File: config.mk
export PLATFORM = ihp-sg13g2
export DESIGN_NAME = btn_debounce_pro
export DESIGN_NICKNAME = d
export VERILOG_FILES = /design/src/rtl/btn_debounce_pkg.sv /design/src/rtl/btn_debounce_ch.sv /design/src/rtl/btn_debounce_pro.sv
export SDC_FILE = /design/constraint.sdc
export NUM_CORES = 1
export LEC_CHECK = 0
export ABC_AREA = 1
export BUFFER_PORTS_ARGS = -buffer_cell sg13g2_buf_4
export CAP_MARGIN = 20
export CORE_UTILIZATION = 55
export CTS_CLUSTER_DIAMETER = 120
export DETAILED_ROUTE_END_ITERATION = 16
export PLACE_DENSITY_LB_ADDON = 0.1
export SLEW_MARGIN = 0
export SYNTH_ARGS = -nofsm -noshare
export SYNTH_HDL_FRONTEND = slang
export SYNTH_SLANG_ARGS = --single-unit
File: constraint.sdc
create_clock -name clk -period 1.1 [get_ports clk]
set_input_delay 0.22 -clock clk [delete_from_list [all_inputs] [get_ports clk]]
set_output_delay 0.22 -clock clk [all_outputs]
set_load 0.01 [all_outputs]
File: src/rtl/btn_debounce_pkg.sv
// -----------------------------------------------------------------------------
// btn_debounce_pkg
// Shared constants and helpers for the front-panel button debouncer.
//   DEF_N_CH          default channel count
//   DEF_STABLE_CNT    default number of consecutive disagreeing samples to flip
//   DEF_REPEAT_DELAY  default hold samples before the first auto-repeat pulse
//   DEF_REPEAT_PERIOD default samples between subsequent auto-repeat pulses
//   cnt_w(max)        width of a counter that must hold values 0..max
// -----------------------------------------------------------------------------
package btn_debounce_pkg;

    localparam int unsigned DEF_N_CH          = 6;
    localparam int unsigned DEF_STABLE_CNT    = 4;
    localparam int unsigned DEF_REPEAT_DELAY  = 100;
    localparam int unsigned DEF_REPEAT_PERIOD = 20;

    // Never returns 0 so a degenerate parameter still yields a legal vector.
    function automatic int unsigned cnt_w(input int unsigned max);
        if (max < 32'd1) begin
            return 32'd1;
        end
        return unsigned'($clog2(max + 32'd1));
    endfunction

endpackage : btn_debounce_pkg

File: src/rtl/btn_debounce_ch.sv
// -----------------------------------------------------------------------------
// btn_debounce_ch
// One debounce channel: two-flop synchroniser, stability counter, debounced
// level, registered press/release pulses and (optionally) hold-to-repeat.
// Optional feature macro: BTN_DEBOUNCE_REPEAT_EN (auto-repeat hold counter).
//
// Ports
//   clk_i        system clock, rising edge
//   rst_ni       asynchronous active-low reset
//   sample_en_i  one-cycle sampling strobe
//   btn_i        raw asynchronous input (inverted by IN_INV before sync)
//   level_o      debounced level, 1 = pressed
//   rise_o       one-cycle pulse coinciding with level_o going 0->1
//   fall_o       one-cycle pulse coinciding with level_o going 1->0
//   rep_o        one-cycle auto-repeat pulse (0 when repeat is compiled out)
// -----------------------------------------------------------------------------
module btn_debounce_ch
    import btn_debounce_pkg::*;
#(
    parameter int unsigned STABLE_CNT    = DEF_STABLE_CNT,
    parameter logic        IN_INV        = 1'b0,
    parameter int unsigned REPEAT_DELAY  = DEF_REPEAT_DELAY,
    parameter int unsigned REPEAT_PERIOD = DEF_REPEAT_PERIOD
) (
    input  logic clk_i,
    input  logic rst_ni,
    input  logic sample_en_i,
    input  logic btn_i,
    output logic level_o,
    output logic rise_o,
    output logic fall_o,
    output logic rep_o
);

    localparam int unsigned CW = cnt_w(STABLE_CNT);
    localparam logic [CW-1:0] CNT_LAST = CW'(STABLE_CNT - 32'd1);
    localparam logic [CW-1:0] CNT_ONE  = CW'(32'd1);

    logic          s0_q, s1_q;
    logic [CW-1:0] cnt_q, cnt_d;
    logic          level_q, level_d;
    logic          rise_q, rise_d;
    logic          fall_q, fall_d;
    logic          flip;

    // Level flips on the STABLE_CNT-th consecutive disagreeing sample; any
    // agreeing sample in between restarts the count.
    always_comb begin
        cnt_d   = cnt_q;
        level_d = level_q;
        rise_d  = 1'b0;
        fall_d  = 1'b0;
        flip    = 1'b0;
        if (sample_en_i) begin
            if (s1_q != level_q) begin
                if (cnt_q == CNT_LAST) begin
                    flip    = 1'b1;
                    level_d = ~level_q;
                    cnt_d   = '0;
                    rise_d  = ~level_q;
                    fall_d  = level_q;
                end else begin
                    cnt_d = cnt_q + CNT_ONE;
                end
            end else begin
                cnt_d = '0;
            end
        end
    end

    always_ff @(posedge clk_i or negedge rst_ni) begin
        if (!rst_ni) begin
            s0_q    <= 1'b0;
            s1_q    <= 1'b0;
            cnt_q   <= '0;
            level_q <= 1'b0;
            rise_q  <= 1'b0;
            fall_q  <= 1'b0;
        end else begin
            s0_q    <= btn_i ^ IN_INV;
            s1_q    <= s0_q;
            cnt_q   <= cnt_d;
            level_q <= level_d;
            rise_q  <= rise_d;
            fall_q  <= fall_d;
        end
    end

    assign level_o = level_q;
    assign rise_o  = rise_q;
    assign fall_o  = fall_q;

`ifdef BTN_DEBOUNCE_REPEAT_EN
    localparam int unsigned HW = cnt_w(REPEAT_DELAY);
    localparam logic [HW-1:0] HOLD_LAST = HW'(REPEAT_DELAY - 32'd1);
    localparam logic [HW-1:0] HOLD_ONE  = HW'(32'd1);
    // The count that would equal REPEAT_DELAY is never stored: the pulse fires
    // on the sample that would reach it and the counter loads the reload value
    // directly. A period not shorter than the delay reloads to 0.
    localparam logic [HW-1:0] HOLD_RELOAD =
        (REPEAT_PERIOD >= REPEAT_DELAY) ? '0 : HW'(REPEAT_DELAY - REPEAT_PERIOD);

    logic [HW-1:0] hold_q, hold_d;
    logic          rep_q, rep_d;

    // Released level or a falling sample clears the hold count, so no repeat
    // can coincide with a fall (and none with a rise, since level was 0).
    always_comb begin
        hold_d = hold_q;
        rep_d  = 1'b0;
        if (!level_q) begin
            hold_d = '0;
        end else if (sample_en_i) begin
            if (flip) begin
                hold_d = '0;
            end else if (hold_q == HOLD_LAST) begin
                rep_d  = 1'b1;
                hold_d = HOLD_RELOAD;
            end else begin
                hold_d = hold_q + HOLD_ONE;
            end
        end
    end

    always_ff @(posedge clk_i or negedge rst_ni) begin
        if (!rst_ni) begin
            hold_q <= '0;
            rep_q  <= 1'b0;
        end else begin
            hold_q <= hold_d;
            rep_q  <= rep_d;
        end
    end

    assign rep_o = rep_q;
`else
    assign rep_o = 1'b0;
`endif

endmodule : btn_debounce_ch

File: src/rtl/btn_debounce_pro.sv
// -----------------------------------------------------------------------------
// btn_debounce_pro
// Multi-channel debouncer for front-panel buttons and switches, sampled on a
// one-cycle sample_en strobe. Each channel is an independent btn_debounce_ch.
// Optional feature macro: BTN_DEBOUNCE_REPEAT_EN (hold-to-repeat on btn_rep).
//
// Ports
//   clk        system clock, rising edge
//   rst_n      asynchronous active-low reset
//   sample_en  one-cycle sampling strobe
//   btn_in     raw asynchronous inputs, N_CH bits (IN_INV bit set = active-low)
//   btn_level  debounced levels, 1 = pressed
//   btn_rise   one-cycle pulse per channel on a 0->1 level change
//   btn_fall   one-cycle pulse per channel on a 1->0 level change
//   btn_rep    one-cycle auto-repeat pulses (constant 0 without the macro)
// -----------------------------------------------------------------------------
module btn_debounce_pro
    import btn_debounce_pkg::*;
#(
    parameter int unsigned     N_CH          = DEF_N_CH,
    parameter int unsigned     STABLE_CNT    = DEF_STABLE_CNT,
    parameter logic [N_CH-1:0] IN_INV        = '0,
    parameter int unsigned     REPEAT_DELAY  = DEF_REPEAT_DELAY,
    parameter int unsigned     REPEAT_PERIOD = DEF_REPEAT_PERIOD
) (
    input  logic            clk,
    input  logic            rst_n,
    input  logic            sample_en,
    input  logic [N_CH-1:0] btn_in,
    output logic [N_CH-1:0] btn_level,
    output logic [N_CH-1:0] btn_rise,
    output logic [N_CH-1:0] btn_fall,
    output logic [N_CH-1:0] btn_rep
);

    for (genvar i = 0; i < N_CH; i++) begin : g_ch
        btn_debounce_ch #(
            .STABLE_CNT    (STABLE_CNT),
            .IN_INV        (IN_INV[i]),
            .REPEAT_DELAY  (REPEAT_DELAY),
            .REPEAT_PERIOD (REPEAT_PERIOD)
        ) u_ch (
            .clk_i       (clk),
            .rst_ni      (rst_n),
            .sample_en_i (sample_en),
            .btn_i       (btn_in[i]),
            .level_o     (btn_level[i]),
            .rise_o      (btn_rise[i]),
            .fall_o      (btn_fall[i]),
            .rep_o       (btn_rep[i])
        );
    end

endmodule : btn_debounce_pro

* Word-level counts from Yosys, hierarchy flattened
Index checks and enable logic that the tools add are counted.
Storage, ports and cells: flip-flop bits (word level) 48, input bits 9, output and inout port bits 24, word-level logic and storage cells 114
Operators by class: add/subtract/negate cells 6, eq/ne operators 12, muxes and demuxes 48, bitwise operators 6, reductions and logical operators 6
Operators by type and width (count):
- 1-bit 2-to-1 mux | 36
- 3-bit 2-to-1 mux | 12
- 3-bit by 1-bit adder with 3-bit output, second input constant | 6
- 3-bit by 2-bit equality test with 1-bit output, second input constant | 6
- 3-bit AND reduction | 6
- 1-bit inequality test | 6
- 1-bit inverter | 6

* Logic depth before layout (Yosys ltp)
Gate-level depths: netlist (run 1).
word-level depth 4, depth in mapped cells 6, gate-level depth less buffers 5

* Modules after synthesis
Synthesis (run 1) repeated with hierarchy kept, for this count alone.
Unflattened totals: cell total of the unflattened synthesis 186, area, all modules 3461.9 um^2
By module, submodules not included:
- btn_debounce_ch | instances 6, cells an instance 31, area an instance 577.0 um^2, seq. area each 391.9 um^2

* Least setup slack after synthesis (run 1)
Ideal clock, no wire load.
path type input to register, start input port sample_en, end register g_ch[0].u_ch.level_q, library setup time 0.119 ns, arrival time 0.544 ns, required time 0.981 ns, slack 0.437 ns, cell stages on the path 6, path buffers 1, cell sequence buf_16 -> nand2_2 -> nor2b_2 -> nand2_2 -> nand2_2 -> nand2_1
Between the ends: cells in the longest elaborated chain, start to end 1
RTL lines:
- from (decl) | RTL line btn_debounce_pro.sv:28 | input logic sample_en,
- 3-bit AND reduction (no line)
- to (signal assigned) | RTL line btn_debounce_ch.sv:83 | level_q <= level_d;
- to (decl) | RTL line btn_debounce_ch.sv:41 | logic level_q, level_d;
Every way passes these cells. A chain may end at the register's enable or synchronous reset.

* Worst setup path after layout (run 1)
start register g_ch[3].u_ch.level_q, end output port btn_level[3]
RTL lines:
- from (decl) | RTL line btn_debounce_ch.sv:41
- from (signal assigned) | RTL line btn_debounce_ch.sv:83
- to (decl) | RTL line btn_debounce_pro.sv:30 | output logic [N_CH-1:0] btn_level,
No word-level cell between the ends.

==> results_dict.tcl, run 1 <==
set metrics [dict create \
    antenna_found_initial 0 \
    insertion_delay_ps 220 \
    cts_inserted_buffers 9 \
    gp_congestion 0.496 \
    ir_worst_vdd_v 0.00526 \
    post-dp-hpwl_mm 3.39 \
    cap_viol_max_count 0 \
    grt-ovfl-total 0 \
    worst-setup-path-type "register to output pin" \
    avgRoutedWirePerCell_um 19.5 \
    row_count 21 \
    n_tap_cell 0 \
    setup_viol 0 \
    synth_cell_types 13 \
    vias_per_cell 5.30 \
    p_sw_frac 0.185 \
    via_count 1193 \
    routed_wl_mm 4.38 \
    final_cell_mix "48 x dfrbpq_1, 35 x buf_4, 24 x inv_1, 24 x nand2_1, 24 x nor2_1" \
    cts_setup_buffers 0 \
    finalHoldViolations 0 \
    fmax_mhz 1260 \
    switching_power_uw 780 \
    cts-resized-gates 0 \
    io_buffers 26 \
    die_h_um 116 \
    worstMarginPinSlew_ps 216 \
    htree_levels 3 \
    critPathBufInv 1 \
    slowest_delay_ps 230 \
    layout_commonest_cell "dfrbpq_1" \
    ant_nets 0 \
    critical_path.slowest_cell "dfrbpq_1" \
    rsz0062_at_grt "no" \
    slew_viol_final 0 \
    initial_core_util 0.566 \
    syn_inst 201 \
    crit_chain "buf_4" \
    io_pins 33 \
    final_layout_size_suffix_gt1_frac 0.284 \
    syn2layout_area_growth_pct 10.6 \
    yosysWarnings 1 \
    grt_use_total 0.0493 \
    hold_class "input pin to register" \
    clk_path_buf_depth 2 \
    layout.nets 236 \
    critPathLaunchType "register" \
    core_um2 6400 \
    totalPowerFinal_mw 4.22 \
    grt_pass1_vias 1211 \
    dieArea_um2 13500 \
    syn-cell-area_um2 3630 \
    design_area_um2 4010 \
    initialDrtViolationCount 41 \
    first_pass_iters 4 \
    postSynthAreaPerCell_um2 18.0 \
    required_ps 880 \
    ctsHoldBuffers 0 \
    fin_tns_setup_ps 0 \
    p_leak_nw 172 \
    clock_sinks 48 \
    path_clk_slew_ps 40 \
    synth-seq-cells 48 \
    power_density_nw_per_um2 1050 \
    antenna-diode-count 0 \
    fin_worst_skew_ps 3.24 \
    cp.arrival_ps 570 \
    yosysSeqAreaShare 0.649 \
    finalCriticalPeriod_ps 793 \
    clockRootBuffer "buf_4" \
    slew_headroom 0.914 \
    intPower_mw 3.44 \
    endpoint_kind "output pin" \
    pwr-share-clk 0.152 \
    placed_area_um2 3880 \
    r2r_setup_slack_ps 420 \
    outcome "finished, final reports clean" \
    power_frac_comb 0.158 \
    die_w_um 116 \
    period_share 0.721 \
    cts_tree "done" \
    grt_first_pass_wirelength_mm 7.25 \
    seqPwrFrac 0.690 \
    drc 0 \
    path_delay_family "flip-flops" \
    worst-path-max-fanout 4 \
    drv_fanout 0 \
    grt_max_degree 9 \
]
-- sequential cells by signal, summed over array words and instances, names as in the netlist --
name and flops:
g_ch.u_ch.fall_o 6, g_ch.u_ch.rise_o 6, g_ch.u_ch.level_o 6, g_ch.u_ch.s0_q 6
g_ch.u_ch.cnt_q 18, g_ch.u_ch.s1_q 6
-- area by class of cell --
type	count	area (um2)
Clock buffer	9	131
Fill cell	325	2390
Inverter	24	131
Multi-Input combinational cell	102	893
Sequential cell	48	2350
Tie cell	6	43.5
Timing Repair Buffer	36	459
-- kinds of logic after synthesis --
family | after synthesis | share of synthesized area
flip-flops | 48 | 0.649
other | 1 | 0.00200
buffers and inverters | 50 | 0.103
AND/OR/NAND/NOR | 102 | 0.246
-- per-layer routing --
layer / wire [um] / GRT usage
Metal5: 0 / 0
Metal4: 109 / 0
Metal3: 1790 / 0.0731
Metal2: 2490 / 0.132
-- Yosys cell counts, drive strengths merged --
library cell   n  area share
buf           26       0.067
nor2b         12       0.036
nand2         42        0.10
dfrbpq        48        0.65
nor2          24       0.048
tielo          1      0.0020
nand3          6       0.015
inv           24       0.036
nor3          18       0.045
-- metrics by stage --
| stage | worst slack [ps] | util | hold WS (ps) | cells |
|---|---|---|---|---|
| after global routing | 239 | 0.626 | 44.3 | 225 |
| after floorplan | 437 | - | 184 | 206 |
| after detailed placement | 187 | 0.606 | 184 | 216 |
| after global placement | 219 | 0.606 | 184 | 216 |
| final | 307 | 0.626 | 80.2 | 225 |
| after CTS | 276 | 0.626 | 63.4 | 225 |
-- power by group through the flow --
stage / clock network, mW / registers [mW] / logic (mW)
4_1_cts: 0.671 / 2.92 / 0.678
2_1_floorplan: 0 / 2.90 / 0.490
3_5_place_dp: 0 / 2.95 / 0.672
3_3_place_gp: 0 / 2.93 / 0.658
6_report: 0.641 / 2.91 / 0.668
5_1_grt: 0.731 / 2.94 / 0.742
-- worst paths after layout --
kind / from / endpoint / cells after the start
setup / recovery: g_ch[3].u_ch.level_o$_DFFE_PN0P_ / btn_level[3] / 1
hold / removal: btn_in[4] / g_ch[4].u_ch.s0_q$_DFF_PN0_ / 1
setup reg to reg: g_ch[1].u_ch.level_o$_DFFE_PN0P_ / g_ch[1].u_ch.cnt_q[1]$_DFFE_PN0P_ / 4
hold reg to reg: g_ch[0].u_ch.s0_q$_DFF_PN0_ / g_ch[0].u_ch.s1_q$_DFF_PN0_ / 0
max in group asynchronous: rst_n / g_ch[4].u_ch.fall_o$_DFF_PN0_ / 3
min in group asynchronous: rst_n / g_ch[3].u_ch.cnt_q[2]$_DFFE_PN0P_ / 1
Note: power is estimated with default switching activity, not from simulation.
==> inputs of run 2 (changes only) <==
- ABC_AREA: 1 -> 0
- clock period: 1.1 -> 0.8 ns (I/O delays scaled with it)
==> run 2 against run 1 <==
Synthesized cell count fell by 10%. Largest cell class unchanged. Clock skew rose by 1.1 ps. Clock power rose by 38%. Register-to-register slack got worse by 370 ps. Cell count fell by 3.1%. Global-route usage rose by 0.19 points. Highest routed layer unchanged. Largest power group unchanged. Combinational power rose by 69%. Sequential share of layout area fell by 3.2 points. Worst setup slack got worse by 260 ps. Worst hold slack improved by 100 ps.
==> results_dict.tcl, run 2 <==
set metrics [dict create \
    antenna_found_initial 0 \
    setup_viol 0 \
    synth.top_cell.area_share 0.641 \
    p_leak_nw 168 \
    first_pass_iters 4 \
    slowest_delay_ps 240 \
    initialDrtViolationCount 43 \
    worst-path-max-fanout 5 \
    finalHoldViolations 0 \
    clockRootBuffer "buf_4" \
    post-dp-hpwl_mm 3.50 \
    pre_cts_ws_ps -35.0 \
    gp_congestion 0.534 \
    n_tap_cell 0 \
    r2r_setup_slack_ps 50 \
    cts_tree "done" \
    clock_sinks 48 \
    required_ps 640 \
    fin_worst_skew_ps 4.36 \
    synthTopCellsByCount "48 x dfrbpq_1, 24 x buf_1, 18 x nand2b_1" \
    io_pins 33 \
    ant_nets 0 \
    cts_inserted_buffers 9 \
    r2r_end "g_ch[2].u_ch.level_o$_DFFE_PN0P_" \
    ys.flop_type "dfrbpq_1" \
    syn_inst 180 \
    drc 0 \
    die_w_um 117 \
    path_delay_family "flip-flops" \
    utilization 0.660 \
    min_from "sample_en" \
    via_count 1201 \
    rsz0062_at_grt "no" \
    htree_levels 3 \
    worst-setup-path-type "register to output pin" \
    initial_core_util 0.570 \
    grt_use_total 0.0512 \
    yosysMostFrequentCell "dfrbpq_1" \
    syn-cell-area_um2 3670 \
    finalCriticalPeriod_ps 751 \
    row_count 21 \
    yosysSeqAreaShare 0.641 \
    cp.arrival_ps 590 \
    syn2layout_area_growth_pct 15.8 \
    layoutNonFillerInstCount 218 \
    endpoint_kind "output pin" \
    antenna-diode-count 0 \
    grt-ovfl-total 0 \
    synth-seq-cells 48 \
    synth_area_leaders "dfrbpq_1 64%, mux2_1 5.4%, buf_1 4.7%, nand2b_1 4.4%, o21ai_1 3.5%" \
    cap_viol_max_count 0 \
    whs_path_depth 3 \
    whs_endpoint "g_ch[4].u_ch.cnt_q[2]$_DFFE_PN0P_" \
    final_layout_size_suffix_gt1_frac 0.206 \
    worstMarginPinSlew_ps 223 \
    yosysWarnings 1 \
    finalWorstSetupSlack_ps 48.8 \
    layout_commonest_cell "dfrbpq_1" \
    slew_viol_final 0 \
    yosysTopAreaCell "dfrbpq_1" \
    clk_path_buf_depth 2 \
    top_register "g_ch.u_ch.cnt_q" \
    grt_first_pass_wirelength_mm 7.51 \
    rr_startpoint "g_ch[2].u_ch.cnt_q[1]$_DFFE_PN0P_" \
    slew_headroom 0.911 \
    critPathLaunchType "register" \
    critPathBufInv 1 \
    core_um2 6440 \
    reg2reg_depth 3 \
    crit_chain "buf_4" \
    die_h_um 117 \
    grt_pass1_vias 1225 \
    vias_per_cell 5.51 \
    dpl.cell_count 202 \
    io_buffers 26 \
    largest_reg_flops 18 \
    avgRoutedWirePerCell_um 21.3 \
    grt_max_degree 9 \
    final_cell_mix "45 x dfrbpq_1, 35 x buf_4, 18 x nand2b_1, 16 x inv_1, 14 x o21ai_1" \
    routed_wl_mm 4.65 \
    power_density_nw_per_um2 1450 \
    critical_path.slowest_cell "dfrbpq_1" \
    fmax_mhz 1330 \
    ir_worst_vdd_v 0.00747 \
    postSynthAreaPerCell_um2 20.4 \
    drv_fanout 0 \
    outcome "finished, final reports clean" \
    path_clk_slew_ps 40 \
    synth_cell_types 18 \
    period_share 0.939 \
    insertion_delay_ps 230 \
    layout.nets 229 \
    hold_class "input pin to register" \
    dieArea_um2 13600 \
]
-- run 2: cell count changes in the layout (fill, tap and decap cells not counted), sizes merged, moves of 8 or more --
| cell | before | now |
|---|---|---|
| mux2 | 0 | 11 |
| nor2b | 12 | 2 |
| o21ai | 0 | 14 |
| nand2 | 42 | 5 |
| buf | 45 | 55 |
| nor2 | 24 | 0 |
| inv | 24 | 16 |
| nand2b | 0 | 18 |
-- run 2: final cells by class --
type                            instances  area [um2]
Inverter                               16        87.1
Clock buffer                            9         131
Tie cell                                6        43.5
Sequential cell                        48        2360
Multi-Input combinational cell         87         942
Fill cell                             296        2190
Timing Repair Buffer                   52         691
-- run 2: per-layer routing --
metal	wire (um)	GRT usage
Metal2	2730	0.141
Metal4	41	0
Metal5	0	0
Metal3	1880	0.0731
-- run 2: worst max path at each step --
stage,endpoint,start,cells after the start
final,btn_level[4],g_ch[4].u_ch.level_o$_DFFE_PN0P_,1
after global routing,btn_level[4],g_ch[4].u_ch.level_o$_DFFE_PN0P_,1
after CTS,btn_level[4],g_ch[4].u_ch.level_o$_DFFE_PN0P_,1
after detailed placement,g_ch[4].u_ch.level_o$_DFFE_PN0P_,sample_en,4
after global placement,g_ch[4].u_ch.level_o$_DFFE_PN0P_,sample_en,4
after floorplan,g_ch[0].u_ch.level_o$_DFFE_PN0P_,g_ch[0].u_ch.cnt_q[0]$_DFFE_PN0P_,3
-- run 2: report_power, final --
part           total, mW  internal [mW]  switching [mW]
clock              0.882          0.413           0.469
sequential          4.16           3.87           0.297
combinational       1.13          0.674           0.461
-- run 2: what timing repair did --
item	4_1_cts	5_1_grt
gates resized for setup	0	3
setup buffers	0	1
endpoints found under the setup margin	0	5
hold buffers	0	6
endpoints found under the hold margin	0	6
-- run 2: kinds of logic after synthesis --
group / after synthesis / share of synthesized area
xor+xnor: 6 / 0.0237
other cells: 1 / 0.00198
mux: 11 / 0.0544
simple gates: 47 / 0.118
buf+inv: 44 / 0.101
flops: 48 / 0.641
compound gates: 23 / 0.0608
-- run 2: stage by stage --
stage          power, mW  hold WS [ps]  setup TNS (ps)  instance area (um2)
2_1_floorplan       4.91           184               0                 3710
3_3_place_gp        5.23           184               0                 4010
3_5_place_dp        5.31           184           -88.5                 4010
4_1_cts             6.20          9.15               0                 4140
5_1_grt             6.47           178               0                 4250
6_report            6.18           182               0                 4250
